==> config.mk <==
export PLATFORM = ihp-sg13g2
export DESIGN_NAME = alu_seq
export DESIGN_NICKNAME = d
export VERILOG_FILES = /design/src/rtl/alu_pkg.sv /design/src/rtl/alu_mul_iter.sv /design/src/rtl/alu_seq.sv
export SDC_FILE = /design/constraint.sdc
export NUM_CORES = 1
export LEC_CHECK = 0
export ABC_AREA = 1
export CORE_AREA = 18 18 81 84
export CTS_CLUSTER_SIZE = 7
export DETAILED_ROUTE_END_ITERATION = 10
export DIE_AREA = 0 0 99 102
export DONT_BUFFER_PORTS = 1
export GPL_TIMING_DRIVEN = 0
export HOLD_SLACK_MARGIN = 0.12
export PLACE_DENSITY = 0.72
export SETUP_SLACK_MARGIN = 0.1
export SYNTH_ARGS = -nofsm -noshare
export SYNTH_HDL_FRONTEND = slang
export SYNTH_SLANG_ARGS = --single-unit
==> constraint.sdc <==
create_clock -name clk -period 3.3 [get_ports clk]
set_clock_uncertainty 0.15 [all_clocks]
set_input_delay 0 -clock clk [delete_from_list [all_inputs] [get_ports clk]]
set_output_delay 0 -clock clk [all_outputs]
set_load 0.05 [all_outputs]
==> src/rtl/alu_pkg.sv <==
// alu_pkg: shared definitions for the sequential ALU.
//   - Op-code localparams OP_AND..OP_MUL (3-bit op field); 101-111 are reserved.
//   - FSM state enum alu_state_e. MUL_BUSY exists only when ALU_MUL_EN is defined.
package alu_pkg;

  localparam logic [2:0] OP_AND = 3'b000;
  localparam logic [2:0] OP_OR  = 3'b001;
  localparam logic [2:0] OP_ADD = 3'b010;
  localparam logic [2:0] OP_SLT = 3'b011;
  localparam logic [2:0] OP_MUL = 3'b100;

`ifdef ALU_MUL_EN
  typedef enum logic {
    IDLE,
    MUL_BUSY
  } alu_state_e;
`else
  typedef enum logic {
    IDLE
  } alu_state_e;
`endif

endpackage

==> src/rtl/alu_mul_iter.sv <==
// alu_mul_iter: iterative unsigned shift-add multiplier, low WIDTH bits of a x b.
// Built only when ALU_MUL_EN is defined.
// Ports:
//   clk, rst_n  clock, asynchronous active-low reset
//   start       load operands and begin (count restarts at 0)
//   ack         consumer took the product; clears busy once done
//   a, b        operands (WIDTH)
//   busy        operation in flight or holding a finished product
//   done        WIDTH steps completed; product valid and held
//   product     truncated product (WIDTH)
module alu_mul_iter
  import alu_pkg::*;
#(
  parameter int unsigned WIDTH = 8
) (
  input  logic             clk,
  input  logic             rst_n,
  input  logic             start,
  input  logic             ack,
  input  logic [WIDTH-1:0] a,
  input  logic [WIDTH-1:0] b,
  output logic             busy,
  output logic             done,
  output logic [WIDTH-1:0] product
);

  localparam int unsigned CntW = $clog2(WIDTH + 1);
  localparam logic [CntW-1:0] LastCnt = CntW'(WIDTH);

  logic [WIDTH-1:0] mcand_q, mplier_q, acc_q;
  logic [CntW-1:0]  cnt_q;
  logic             busy_q;

  always_ff @(posedge clk or negedge rst_n) begin
    if (!rst_n) begin
      mcand_q  <= '0;
      mplier_q <= '0;
      acc_q    <= '0;
      cnt_q    <= '0;
      busy_q   <= 1'b0;
    end else if (start) begin
      mcand_q  <= a;
      mplier_q <= b;
      acc_q    <= '0;
      cnt_q    <= '0;
      busy_q   <= 1'b1;
    end else if (busy_q) begin
      if (cnt_q != LastCnt) begin
        // Bits shifted past WIDTH never reach the truncated product, so drop them.
        if (mplier_q[0]) begin
          acc_q <= acc_q + mcand_q;
        end
        mcand_q  <= mcand_q << 1;
        mplier_q <= mplier_q >> 1;
        cnt_q    <= cnt_q + 1'b1;
      end else if (ack) begin
        // Count stays saturated at WIDTH until the product is taken.
        busy_q <= 1'b0;
      end
    end
  end

  assign busy    = busy_q;
  assign done    = busy_q && (cnt_q == LastCnt);
  assign product = acc_q;

endmodule

==> src/rtl/alu_seq.sv <==
// alu_seq: registered WIDTH-bit ALU (AND/OR/ADD/SLT, NOR/SUB via ainvert/binvert) with
// valid/ready on both sides and registered zero/carry/overflow/illegal flags.
// Optional macro ALU_MUL_EN: adds an iterative unsigned multiply (op 100, WIDTH+1 cycle
// latency). Without it op 100 is treated as reserved.
// Ports:
//   clk, rst_n           clock, asynchronous active-low reset
//   in_valid/in_ready    request handshake
//   src1, src2           operands (WIDTH)
//   ainvert, binvert     operand inversion; binvert is also carry-in
//   op                   3-bit operation
//   out_valid/out_ready  result handshake
//   result               result (WIDTH)
//   zero/carry/overflow  result flags; carry/overflow only for ADD/SLT
//   illegal              reserved op
module alu_seq
  import alu_pkg::*;
#(
  parameter int unsigned WIDTH = 8
) (
  input  logic             clk,
  input  logic             rst_n,
  input  logic             in_valid,
  output logic             in_ready,
  input  logic [WIDTH-1:0] src1,
  input  logic [WIDTH-1:0] src2,
  input  logic             ainvert,
  input  logic             binvert,
  input  logic [2:0]       op,
  output logic             out_valid,
  input  logic             out_ready,
  output logic [WIDTH-1:0] result,
  output logic             zero,
  output logic             carry,
  output logic             overflow,
  output logic             illegal
);

  alu_state_e       state_q;
  logic [WIDTH-1:0] result_q;
  logic             zero_q, carry_q, overflow_q, illegal_q, out_valid_q;

  logic             slot_free, accept;
  logic [WIDTH-1:0] a_p, b_p;
  logic [WIDTH:0]   sum_ext;
  logic             sum_ovf;
  logic [WIDTH-1:0] slice_result;
  logic             slice_carry, slice_ovf, slice_illegal;

  // Output slot can take a new result when empty or being drained this cycle.
  assign slot_free = !out_valid_q || out_ready;
  assign in_ready  = (state_q == IDLE) && slot_free;
  assign accept    = in_valid && in_ready;

  // Combinational slice datapath.
  always_comb begin
    a_p           = ainvert ? ~src1 : src1;
    b_p           = binvert ? ~src2 : src2;
    sum_ext       = {1'b0, a_p} + {1'b0, b_p} + {{WIDTH{1'b0}}, binvert};
    sum_ovf       = (a_p[WIDTH-1] == b_p[WIDTH-1]) && (sum_ext[WIDTH-1] != a_p[WIDTH-1]);
    slice_result  = '0;
    slice_carry   = 1'b0;
    slice_ovf     = 1'b0;
    slice_illegal = 1'b0;
    case (op)
      OP_AND: slice_result = a_p & b_p;
      OP_OR:  slice_result = a_p | b_p;
      OP_ADD: begin
        slice_result = sum_ext[WIDTH-1:0];
        slice_carry  = sum_ext[WIDTH];
        slice_ovf    = sum_ovf;
      end
      OP_SLT: begin
        // Sign of the true difference: sum MSB corrected by signed overflow.
        slice_result = {{(WIDTH-1){1'b0}}, sum_ext[WIDTH-1] ^ sum_ovf};
        slice_carry  = sum_ext[WIDTH];
        slice_ovf    = sum_ovf;
      end
      default: slice_illegal = 1'b1;
    endcase
  end

`ifdef ALU_MUL_EN
  logic             mul_start, mul_ack, mul_busy, mul_done;
  logic [WIDTH-1:0] mul_product;

  assign mul_start = accept && (op == OP_MUL);
  assign mul_ack   = (state_q == MUL_BUSY) && slot_free;

  alu_mul_iter #(
    .WIDTH (WIDTH)
  ) u_mul (
    .clk     (clk),
    .rst_n   (rst_n),
    .start   (mul_start),
    .ack     (mul_ack),
    .a       (a_p),
    .b       (b_p),
    .busy    (mul_busy),
    .done    (mul_done),
    .product (mul_product)
  );
`endif

  always_ff @(posedge clk or negedge rst_n) begin
    if (!rst_n) begin
      state_q     <= IDLE;
      out_valid_q <= 1'b0;
      result_q    <= '0;
      zero_q      <= 1'b0;
      carry_q     <= 1'b0;
      overflow_q  <= 1'b0;
      illegal_q   <= 1'b0;
    end else begin
      // Drop valid on handshake; a same-cycle load below re-asserts it.
      if (out_valid_q && out_ready) begin
        out_valid_q <= 1'b0;
      end
      case (state_q)
        IDLE: begin
          if (accept) begin
`ifdef ALU_MUL_EN
            if (op == OP_MUL) begin
              state_q <= MUL_BUSY;
            end else begin
`else
            begin
`endif
              result_q    <= slice_result;
              zero_q      <= (slice_result == '0);
              carry_q     <= slice_carry;
              overflow_q  <= slice_ovf;
              illegal_q   <= slice_illegal;
              out_valid_q <= 1'b1;
            end
          end
        end
`ifdef ALU_MUL_EN
        MUL_BUSY: begin
          if (mul_busy && mul_done && slot_free) begin
            result_q    <= mul_product;
            zero_q      <= (mul_product == '0);
            carry_q     <= 1'b0;
            overflow_q  <= 1'b0;
            illegal_q   <= 1'b0;
            out_valid_q <= 1'b1;
            state_q     <= IDLE;
          end
        end
`endif
        default: state_q <= IDLE;
      endcase
    end
  end

  assign out_valid = out_valid_q;
  assign result    = result_q;
  assign zero      = zero_q;
  assign carry     = carry_q;
  assign overflow  = overflow_q;
  assign illegal   = illegal_q;

endmodule

After elaboration in Yosys (flattened, before gate mapping)

Cells that the tools add are included.

Eq/ne operators: 5
Add/subtract/negate cells: 2
Bitwise logic cells: 5
Mux-type cells: 8
Reduce and logical (&&, ||, !) cells: 10

Operators by type and width:

| operator                                            | count |
|---|---|
| one-hot mux 8 bit (4 select lines)                  | 1 |
| two-way mux 8 bit                                   | 2 |
| inverter 8 bit                                      | 2 |
| adder 8 x 8 -> 9 bit                                | 1 |
| adder 9 x 1 -> 9 bit                                | 1 |
| bitwise AND 8 bit                                   | 1 |
| logical NOT 8 bit                                   | 1 |
| bitwise OR 8 bit                                    | 1 |
| equality test 3 x 2 -> 1 bit, second input constant | 2 |
| two-way mux 1 bit                                   | 5 |
| OR reduction 4 bit                                  | 1 |
| equality test 3 x 1 -> 1 bit, second input constant | 1 |
| logical AND 1 bit                                   | 3 |
| logical NOT 3 bit                                   | 1 |
| nonzero test 2 bit                                  | 1 |
| OR reduction 2 bit                                  | 1 |
| equality test 1 bit                                 | 1 |
| logical NOT 1 bit                                   | 1 |
| logical OR 1 bit                                    | 1 |
| != test 1 bit                                       | 1 |
| XOR 1 bit                                           | 1 |

Input port bits: 25
Flip-flop bits (word level): 13

Logic depth before layout (Yosys ltp)

Gate-level depths: netlist (run 1).

Word-level depth: 9
Gate-level depth with buffers: 22

Worst setup path after synthesis (run 1)

No wires, ideal clock.

Kind: register to register
Start point: register out_valid_q (netlist: out_valid)
End point: register zero_q (netlist: zero)
Arrival: 1.342 ns
Data required time: 3.032 ns
Stages on the path, launching flop included: 13
Setup slack: 1.691 ns
Path buffers: 0
Cell sequence: dfrbpq_1 -> nand2b_1 -> nand2_1 -> a21oi_1 -> nand2_1 -> nor2_1 -> nor2b_1 -> nand3_1 -> nor2_1 -> nand3_1 -> nor2_2 -> nand2_2 -> nand2_2

Cells in the longest elaborated chain, start to end: 3

Ends and longest elaborated chain:

| item                   | RTL line       | text |
|---|---|---|
| start, declared        | alu_seq.sv:40  | `logic zero_q, carry_q, overflow_q, illegal_q, out_valid_q;` |
| start signal, assigned | alu_seq.sv:107 | `out_valid_q <= 1'b0;` |
| start signal, assigned | alu_seq.sv:116 | `out_valid_q <= 1'b0;` |
| start signal, assigned | alu_seq.sv:133 | `out_valid_q <= 1'b1;` |
| logical NOT 1 bit      | alu_seq.sv:50  | `assign slot_free = !out_valid_q \|\| out_ready;` |
| logical OR 1 bit       | alu_seq.sv:50  |  |
| net in_ready           | alu_seq.sv:23  | `output logic in_ready,` |
| logical AND 1 bit      | alu_seq.sv:52  | `assign accept = in_valid && in_ready;` |
| end signal, assigned   | alu_seq.sv:129 | `zero_q <= (slice_result == '0);` |
| end, declared          | alu_seq.sv:40  |  |

The timed path passes the listed nets, and every way through them passes these cells.
A chain may end at the register's enable or synchronous reset.

Worst setup path in the final report (run 1)

Start point: input port src1[4]
End point: register result_q[4] (netlist: result[4])

Cells in the longest elaborated chain, start to end: 5

Ends and longest elaborated chain:

| item                                 | RTL line       | text |
|---|---|---|
| start, declared                      | alu_seq.sv:24  | `input logic [WIDTH-1:0] src1,` |
| inverter 8 bit                       | alu_seq.sv:56  | `a_p = ainvert ? ~src1 : src1;` |
| two-way mux 8 bit *                  | alu_seq.sv:56  |  |
| adder 8 x 8 -> 9 bit                 | alu_seq.sv:58  | `sum_ext = {1'b0, a_p} + {1'b0, b_p} + {{WIDTH{1'b0}}, binvert};` |
| adder 9 x 1 -> 9 bit                 | alu_seq.sv:58  |  |
| one-hot mux 8 bit (4 select lines) * | alu_seq.sv:64  | `case (op)` |
| end signal, assigned                 | alu_seq.sv:128 | `result_q <= slice_result;` |
| end, declared                        | alu_seq.sv:39  | `logic [WIDTH-1:0] result_q;` |

Every way passes the cells marked *; elsewhere a longest branch is shown, timed or not.

==> results of run 1 <==
cell usage after synthesis (2+ instances only):
cell / count
nand2b_1: 2
xnor2_1: 8
xor2_1: 11
a21oi_1: 7
nand3_1: 17
inv_1: 13
nand2_1: 25
nor2_2: 2
inv_2: 2
nand2_2: 27
dfrbpq_1: 13
nor2_1: 11
or2_1: 5
mux2_1: 5
a22oi_1: 2
o21ai_1: 6
sequential cells by signal (all words and copies together), names as in the netlist:
signal	cells
zero	1
out_valid	1
result	8
carry	1
overflow	1
illegal	1
per-layer routing:
metal | global-route usage [%] | vias up | wire length, µm
Metal2 | 15.61 | 494 | 2303
Metal1 | - | 603 | -
Metal5 | 0 | - | 0
Metal3 | 9.030 | 16 | 1784
Metal4 | 0 | 0 | 69
where the power goes:
group          internal (mW)  total [mW]  switching [mW]
Clock                 0.0191      0.0484          0.0292
Sequential             0.241       0.291          0.0496
Combinational         0.0704       0.143          0.0724
worst max-delay path, cell delays in order:
cell and delay (ns):
dlygate4sd3_1 0.36, xor2_1 0.14, nand2_2 0.10, dlygate4sd3_1 0.40, nand2_1 0.04, nand3_1 0.11, dlygate4sd3_1 0.43, and2_1 0.07
dlygate4sd3_1 0.37, a21oi_1 0.06
per-stage QoR:
stage          std cells  power [mW]  hold slack, ns
5_1_grt              199      0.5067          0.1549
3_3_place_gp         166      0.4050        -0.04701
3_5_place_dp         170      0.4102        -0.04730
4_1_cts              197      0.4813          0.1219
2_1_floorplan        166      0.3895        -0.05299
6_report             199      0.4820          0.1240
logic make-up (layout without fill, tap and decap cells):
group / after synthesis / in the layout
compound gates: 17 / 17
xor+xnor: 19 / 19
buf+inv: 19 / 52
flops: 13 / 13
mux: 5 / 5
simple gates: 93 / 93
cell type report:
class | count | area, µm² | share of cell area [%]
repair buffers | 29 | 419.1 | 15.91
clock inverters | 1 | 5.443 | 0.2066
inverters | 16 | 96.16 | 3.650
plain buffers | 3 | 83.46 | 3.168
clock buffers | 3 | 27.22 | 1.033
flip-flops and latches | 13 | 636.9 | 24.17
multi-input cells | 134 | 1366 | 51.86
path summary, 6_finish.rpt:
check / startpoint / end
worst min register to register: overflow$_DFFE_PN0P_ / overflow$_DFFE_PN0P_
worst min-delay path: src2[3] / result[3]$_DFFE_PN0P_
worst max register to register: out_valid$_DFFE_PN0P_ / result[1]$_DFFE_PN0P_
max in group asynchronous: rst_n / illegal$_DFFE_PN0P_
min in group asynchronous: rst_n / result[3]$_DFFE_PN0P_
worst max-delay path: src1[4] / result[4]$_DFFE_PN0P_
==> results.py, run 1 <==
metrics = {
    "placed_design": {
        "hpwlAfterDp_um": 3289,
        "place.port_buffers": 0,
        "gp_congestion": 0.4926,
        "dpl-instance-area_mm2": 0.002212,
        "pre_cts_slack_ns": 1.490,
    },
    "synth": {
        "synth_comb_area_leader": "simple AND/OR/NAND/NOR gates",
        "synth_xor_area_share_pct": 12.64,
        "synth_cells": 166,
        "synth_top_area_share_pct": 29.18,
        "synth_fp_nets": 191,
        "yosys_warnings": 1,
        "synth_top_area_cell": "dfrbpq_1",
        "synth.top_cells.by_area": "dfrbpq_1, nand2_2, nand2_1",
        "syn_avg_cell_area_um2": 13.15,
        "synth_cell_types": 26,
        "synth.area.mux_share_pct": 4.156,
        "synth-compound-area-share_pct": 7.644,
        "synthSimpleGateAreaFrac_pct": 38.16,
        "synth_flop_cell": "dfrbpq_1",
        "ys_seq_area_share_pct": 29.18,
        "syn_area_mm2": 0.002183,
        "ys_ff_latch": 13,
    },
    "global_routing": {
        "track_usage_pct": 5.997,
        "grt_max_degree": 14,
        "antenna_found_initial": 0,
        "grt-ovfl-total": 0,
        "grt_pass1_vias": 1160,
        "grt_pass1_wl_um": 6883,
    },
    "sta": {
        "slew_headroom_pct": 85.58,
        "fin_crit_sh_pct": 65.66,
        "final-hold-violation-count": 0,
        "grt_setup_unrepaired": "no",
        "maxSlewViolCount": 0,
        "tightest_slew_ns": 0.3615,
        "fmax_mhz": 461.5,
        "worst_slack_ns": 1.133,
        "setup_viol": 0,
        "drv_fanout": 0,
        "period_minus_slack_ns": 2.167,
        "fin_setup_tns_ns": 0,
    },
    "floorplan": {
        "die_w_um": 99,
        "io_pins": 39,
        "die_area_mm2": 0.01010,
        "rows": 17,
        "core_mm2": 0.004010,
        "die_h_um": 102,
        "start_util_pct": 54.43,
        "tap-cell-count": 0,
    },
    "drt": {
        "drcViolationCount": 0,
        "dr.pass1.iters": 4,
        "ant_nets": 0,
        "drt-vias-per-instance": 5.593,
        "first_iter_violations": 60,
        "drt-total-wl_um": 4156,
        "wl_per_cell_um": 20.88,
        "vias": 1113,
    },
    "power": {
        "power.density_mw_per_mm2": 183.0,
        "leakagePower_nw": 103.9,
        "ir_drop_mv": 1.178,
    },
    "cts": {
        "cts_buffers": 3,
        "clock_path_buffers": 2,
        "hold_buffers": 23,
        "clock_latency_ns": 0.17,
        "cts_resized": 0,
        "cts_sinks": 13,
        "postCtsSetupBuffers": 0,
        "htree_levels": 1,
        "clkTransAtPathRegs_ns": 0.07,
        "cts_tree": "done",
        "clockRootBuffer": "buf_2",
    },
    "worst_hold_path": {
        "min_path_type": "in2reg",
        "hold_depth": 6,
    },
    "cells_and_area": {
        "drive_above_1_share_pct": 20.10,
        "final_cell_area_mm2": 0.002635,
        "antenna_cells": 0,
        "layout_common_cells": "nand2_2, nand2_1, dlygate4sd3_1",
        "fill_cells": 212,
        "finalNetCount": 225,
        "fin_util_pct": 65.70,
        "layout_commonest_cell": "nand2_2",
        "areaGrowthSynthToFinish_pct": 20.70,
    },
    "setup_path": {
        "worstPathRequired_ns": 3.20,
        "critical_path_class": "in2reg",
        "worst_setup_path_start_kind": "primary input",
        "crit_fanout": 4,
        "rrSetupSlack_ns": 1.24,
        "end_kind": "register",
        "critPathArrivalTime_ns": 2.07,
        "worstRegToRegCells": 6,
    },
    "outcome": {
        "status": "complete, no violations",
    },
    "job": {
        "max-cap-violations": 0,
    },
}
(Power assumes the default switching activity.)
==> inputs of run 2 (changes only) <==
Clock period 3.3 ns to 2 ns, I/O delays scaled along.
==> results.py, run 2 (synthesis gave the netlist of run 1 again) <==
metrics = {
    "floorplan": {
        "die_h_um": 102,
        "core_mm2": 0.004010,
        "rows": 17,
        "die_w_um": 99,
        "die_area_mm2": 0.01010,
        "tap-cell-count": 0,
        "start_util_pct": 54.43,
        "io_pins": 39,
    },
    "setup_path": {
        "worstRegToRegCells": 12,
        "critPathArrivalTime_ns": 1.71,
        "crit_fanout": 4,
        "crit_family": "buffers and inverters",
        "regToRegStartpoint": "out_valid$_DFFE_PN0P_",
        "critPathSlowestCell": "dlygate4sd3_1",
        "critPathMostFrequentCell": "dlygate4sd3_1",
        "critical_path_class": "in2reg",
        "end_kind": "register",
        "r2r-end": "zero$_DFFE_PN0P_",
        "rrSetupSlack_ns": 0.35,
        "cp_num_buf_inv": 3,
        "path_cells": "dlygate4sd3_1 -> xor2_1 -> nand2_2 -> dlygate4sd3_1 -> nand2_1 -> nand3_1 -> dlygate4sd3_1 -> and2_1 -> a21oi_1",
        "cpPeakStageDelay_ns": 0.42,
        "worstPathRequired_ns": 1.90,
        "worst_setup_path_start_kind": "primary input",
    },
    "drt": {
        "drt-vias-per-instance": 5.584,
        "dr.pass1.iters": 4,
        "drcViolationCount": 0,
        "vias": 1128,
        "drt-total-wl_um": 4323,
        "wl_per_cell_um": 21.40,
        "ant_nets": 0,
        "first_iter_violations": 42,
    },
    "worst_hold_path": {
        "min_path_type": "in2reg",
        "hold_path_end": "result[4]$_DFFE_PN0P_",
        "hold_depth": 6,
        "min_from": "src2[3]",
    },
    "cts": {
        "cts_sinks": 13,
        "clock_latency_ns": 0.17,
        "clkTransAtPathRegs_ns": 0.07,
        "cts_buffers": 3,
        "cts_tree": "done",
        "clockRootBuffer": "buf_2",
        "htree_levels": 1,
        "clock_path_buffers": 2,
    },
    "sta": {
        "slew_headroom_pct": 87.50,
        "setup_viol": 0,
        "final-hold-violation-count": 0,
        "drv_fanout": 0,
        "tightest_slew_ns": 0.3135,
        "maxSlewViolCount": 0,
        "period_minus_slack_ns": 1.814,
        "grt_setup_unrepaired": "no",
        "worst_slack_ns": 0.1858,
        "fmax_mhz": 551.2,
        "fin_crit_sh_pct": 90.71,
        "fin_setup_tns_ns": 0,
    },
    "global_routing": {
        "grt_pass1_wl_um": 6991,
        "grt_pass1_vias": 1176,
        "grt_max_degree": 14,
        "track_usage_pct": 6.133,
        "grt-ovfl-total": 0,
        "antenna_found_initial": 0,
    },
    "power": {
        "leakagePower_nw": 103.6,
        "power.density_mw_per_mm2": 298.9,
        "ir_drop_mv": 2.889,
    },
    "cells_and_area": {
        "layout_commonest_cell": "nand2_2",
        "layout_common_cells": "nand2_2, nand2_1, dlygate4sd3_1",
        "areaGrowthSynthToFinish_pct": 22.11,
        "antenna_cells": 0,
        "largest_reg_flops": 8,
        "finalNetCount": 228,
        "fill_cells": 203,
        "drive_above_1_share_pct": 21.78,
    },
    "placed_design": {
        "place.port_buffers": 0,
        "pre_cts_slack_ns": 0.1897,
        "gp_congestion": 0.4926,
        "hpwlAfterDp_um": 3289,
    },
    "outcome": {
        "status": "complete, no violations",
    },
    "job": {
        "max-cap-violations": 0,
    },
}
run 2: cell count changes in the layout (fill, tap and decap cells not counted):
| cell | delta |
|---|---|
| nand2b_2 | +1 |
| inv_2 | +1 |
| dlygate4sd2_1 | +1 |
| buf_2 | +2 |
| dlygate4sd3_1 | -1 |
| nand2b_1 | -1 |
| inv_1 | -1 |
| buf_1 | +1 |
run 2: timing repair:
action                                  CTS  global route
resized for setup                         0             5
setup buffers                             0             3
hold buffers                             23             0
hold endpoints to repair                 27             0
endpoints found under the setup margin    0             1
run 2: worst max path at each step:
stage | from | endpoint | slack, ns | cells after the start
2_1_floorplan | out_valid$_DFFE_PN0P_ | zero$_DFFE_PN0P_ | 0.39 | 12
3_3_place_gp | out_valid$_DFFE_PN0P_ | zero$_DFFE_PN0P_ | 0.25 | 12
3_5_place_dp | ainvert | zero$_DFFE_PN0P_ | 0.19 | 23
4_1_cts | src1[1] | zero$_DFFE_PN0P_ | 0.13 | 16
5_1_grt | src2[0] | zero$_DFFE_PN0P_ | 0.1 | 16
6_report | src1[4] | result[4]$_DFFE_PN0P_ | 0.19 | 9
run 2: per-layer routing:
| layer | track usage [%] | wire [µm] | vias up | part of all wire, % |
|---|---|---|---|---|
| Metal1 | - | - | 608 | - |
| Metal5 | 0 | 0 | - | 0 |
| Metal2 | 16.03 | 2373 | 491 | 55 |
| Metal4 | 0 | 144 | 0 | 3.3 |
| Metal3 | 9.179 | 1806 | 29 | 42 |
run 2: per-stage QoR:
stage          power (mW)  hold WS, ns  std cells  area, µm²  util (%)
6_report           0.7966       0.1251        202       2665     66.47
2_1_floorplan      0.6427     -0.05299        166       2183         -
3_3_place_gp       0.6682     -0.04701        166       2183     54.43
4_1_cts            0.7903       0.1219        197       2620     65.34
5_1_grt            0.8379       0.1397        202       2665     66.47
3_5_place_dp       0.6768     -0.04730        170       2212     55.16
run 2: final cells by class:
class / instances / area [µm²] / area share (%)
buffer: 3 / 83.46 / 3.131
clock buffer: 3 / 27.22 / 1.021
clock inverter: 1 / 5.443 / 0.2042
inverter: 16 / 97.98 / 3.676
multi-input combinational: 134 / 1372 / 51.46
sequential: 13 / 636.9 / 23.89
timing repair buffer: 32 / 442.7 / 16.61
run 2: tightest hold or removal path: stages:
cell     delay, ns
xor2_1        0.08
nand2_2       0.06
nand3_1       0.08
nand3_1       0.06
and2_1        0.09
a21oi_1       0.05
run 2: where the power goes:
group	switching (mW)	internal (mW)
registers	0.0818	0.398
clock network	0.0478	0.0315
logic	0.123	0.114
==> inputs of run 3 (changes only) <==
Settings changed: RECOVER_POWER set to 100.
==> results.py, run 3 (synthesis gave the netlist of run 1 again) <==
metrics = {
    "setup_path": {
        "worst_setup_path_start_kind": "primary input",
        "critPathArrivalTime_ns": 1.75,
        "critical_path_class": "in2reg",
        "critPathSlowestCell": "dlygate4sd3_1",
        "regToRegStartpoint": "out_valid$_DFFE_PN0P_",
        "rrSetupSlack_ns": 0.23,
        "path_cells": "dlygate4sd3_1 -> xor2_1 -> nand2_1 -> dlygate4sd3_1 -> nand2_1 -> nand3_1 -> dlygate4sd3_1 -> and2_1 -> a21oi_1",
        "end_kind": "register",
        "cp_num_buf_inv": 3,
        "r2r-end": "zero$_DFFE_PN0P_",
        "crit_family": "buffers and inverters",
        "worstRegToRegCells": 12,
        "crit_fanout": 4,
        "critPathMostFrequentCell": "dlygate4sd3_1",
        "worstPathRequired_ns": 1.90,
        "cpPeakStageDelay_ns": 0.42,
    },
    "global_routing": {
        "grt_max_degree": 14,
        "grt_pass1_wl_um": 6991,
        "track_usage_pct": 6.133,
        "antenna_found_initial": 0,
        "grt_pass1_vias": 1176,
        "grt-ovfl-total": 0,
    },
    "drt": {
        "drt-total-wl_um": 4334,
        "ant_nets": 0,
        "dr.pass1.iters": 4,
        "route.metal3.wl_um": 1816,
        "drcViolationCount": 0,
        "vias": 1121,
        "wl_metal2_um": 2379,
        "first_iter_violations": 61,
        "wl_per_cell_um": 21.46,
        "drt-vias-per-instance": 5.550,
        "metal4WireLength_um": 138,
    },
    "cts": {
        "htree_levels": 1,
        "cts_tree": "done",
        "clkTransAtPathRegs_ns": 0.07,
        "cts_sinks": 13,
        "clock_path_buffers": 2,
        "cts_buffers": 3,
        "clockRootBuffer": "buf_2",
        "clock_latency_ns": 0.17,
    },
    "floorplan": {
        "start_util_pct": 54.43,
        "rows": 17,
        "tap-cell-count": 0,
        "die_h_um": 102,
        "io_pins": 39,
        "core_mm2": 0.004010,
        "die_w_um": 99,
        "die_area_mm2": 0.01010,
    },
    "power": {
        "ir_drop_mv": 2.323,
        "leakagePower_nw": 103.8,
        "total_power_mw": 0.7918,
        "power.density_mw_per_mm2": 299.3,
    },
    "cells_and_area": {
        "fill_cells": 207,
        "drive_above_1_share_pct": 18.81,
        "largest_reg_flops": 8,
        "layout_commonest_cell": "nand2_1",
        "areaGrowthSynthToFinish_pct": 21.20,
        "layout_common_cells": "nand2_1, nand2_2, dlygate4sd3_1",
        "fin_cells": 202,
        "register_area_um2": 636.9,
        "finalNetCount": 228,
        "multi_input_area_mm2": 0.001352,
        "final_cell_area_mm2": 0.002645,
        "antenna_cells": 0,
    },
    "placed_design": {
        "place.port_buffers": 0,
        "dpl-instance-area_mm2": 0.002212,
        "gp_congestion": 0.4926,
        "pre_cts_slack_ns": 0.1897,
        "dp.cells": 170,
        "hpwlAfterDp_um": 3289,
    },
    "worst_hold_path": {
        "hold_path_end": "result[3]$_DFFE_PN0P_",
        "hold_depth": 6,
        "min_path_type": "in2reg",
        "min_from": "src2[3]",
    },
    "sta": {
        "fin_crit_sh_pct": 92.49,
        "fmax_mhz": 540.6,
        "setup_viol": 0,
        "grt_setup_unrepaired": "no",
        "tightest_slew_ns": 0.3617,
        "worst_slack_ns": 0.1503,
        "final-hold-violation-count": 0,
        "fin_setup_tns_ns": 0,
        "slew_headroom_pct": 85.57,
        "maxSlewViolCount": 0,
        "drv_fanout": 0,
        "period_minus_slack_ns": 1.850,
    },
    "job": {
        "max-cap-violations": 0,
    },
    "outcome": {
        "status": "complete, no violations",
    },
}
==> run 3: metrics by stage <==
step | hold WS [ns] | utilization (%)
after global placement | -0.04701 | 54.43
after detailed placement | -0.04730 | 55.16
after global routing | 0.1397 | 65.97
after CTS | 0.1219 | 65.34
after floorplan | -0.05299 | -
final | 0.1272 | 65.97
==> run 3: tightest hold or removal path, stage by stage <==
cell,delay (ns)
xor2_1,0.08
nand2_2,0.07
nand2_1,0.05
nand3_1,0.04
o21ai_1,0.06
mux2_1,0.12
==> run 3: what timing repair did <==
| item | CTS | global route |
|---|---|---|
| hold endpoints to repair | 27 | 0 |
| endpoints found under the setup margin | 0 | 1 |
| hold buffers | 23 | 0 |
| setup buffers | 0 | 3 |
| gates resized for setup | 0 | 5 |
==> run 3: worst max-delay path by stage <==
stage	startpoint	to	slack (ns)	cells after the start
after floorplan	out_valid$_DFFE_PN0P_	zero$_DFFE_PN0P_	0.39	12
final	src1[4]	result[4]$_DFFE_PN0P_	0.15	9
after global routing	out_valid$_DFFE_PN0P_	zero$_DFFE_PN0P_	0.06	12
after CTS	src1[1]	zero$_DFFE_PN0P_	0.13	16
after detailed placement	ainvert	zero$_DFFE_PN0P_	0.19	23
after global placement	out_valid$_DFFE_PN0P_	zero$_DFFE_PN0P_	0.25	12
==> run 3: routing by layer <==
layer	up-vias	GRT usage (%)	part of all wire, %
Metal1	609	-	-
Metal2	486	16.03	55
Metal3	26	9.179	42
Metal4	0	0	3.2
Metal5	-	0	0
==> run 3: area by class of cell <==
cell class | count | area share (%)
timing repair buffer | 32 | 16.74
multi-input combinational | 134 | 51.10
sequential | 13 | 24.07
inverter | 16 | 3.704
buffer | 3 | 3.155
clock inverter | 1 | 0.2058
clock buffer | 3 | 1.029
==> run 3: report_power, final <==
| part | total, mW | internal [mW] | switching [mW] |
|---|---|---|---|
| registers | 0.479 | 0.398 | 0.0812 |
| clock network | 0.0794 | 0.0315 | 0.0478 |
| logic | 0.233 | 0.112 | 0.121 |
| total | 0.792 | 0.541 | 0.250 |
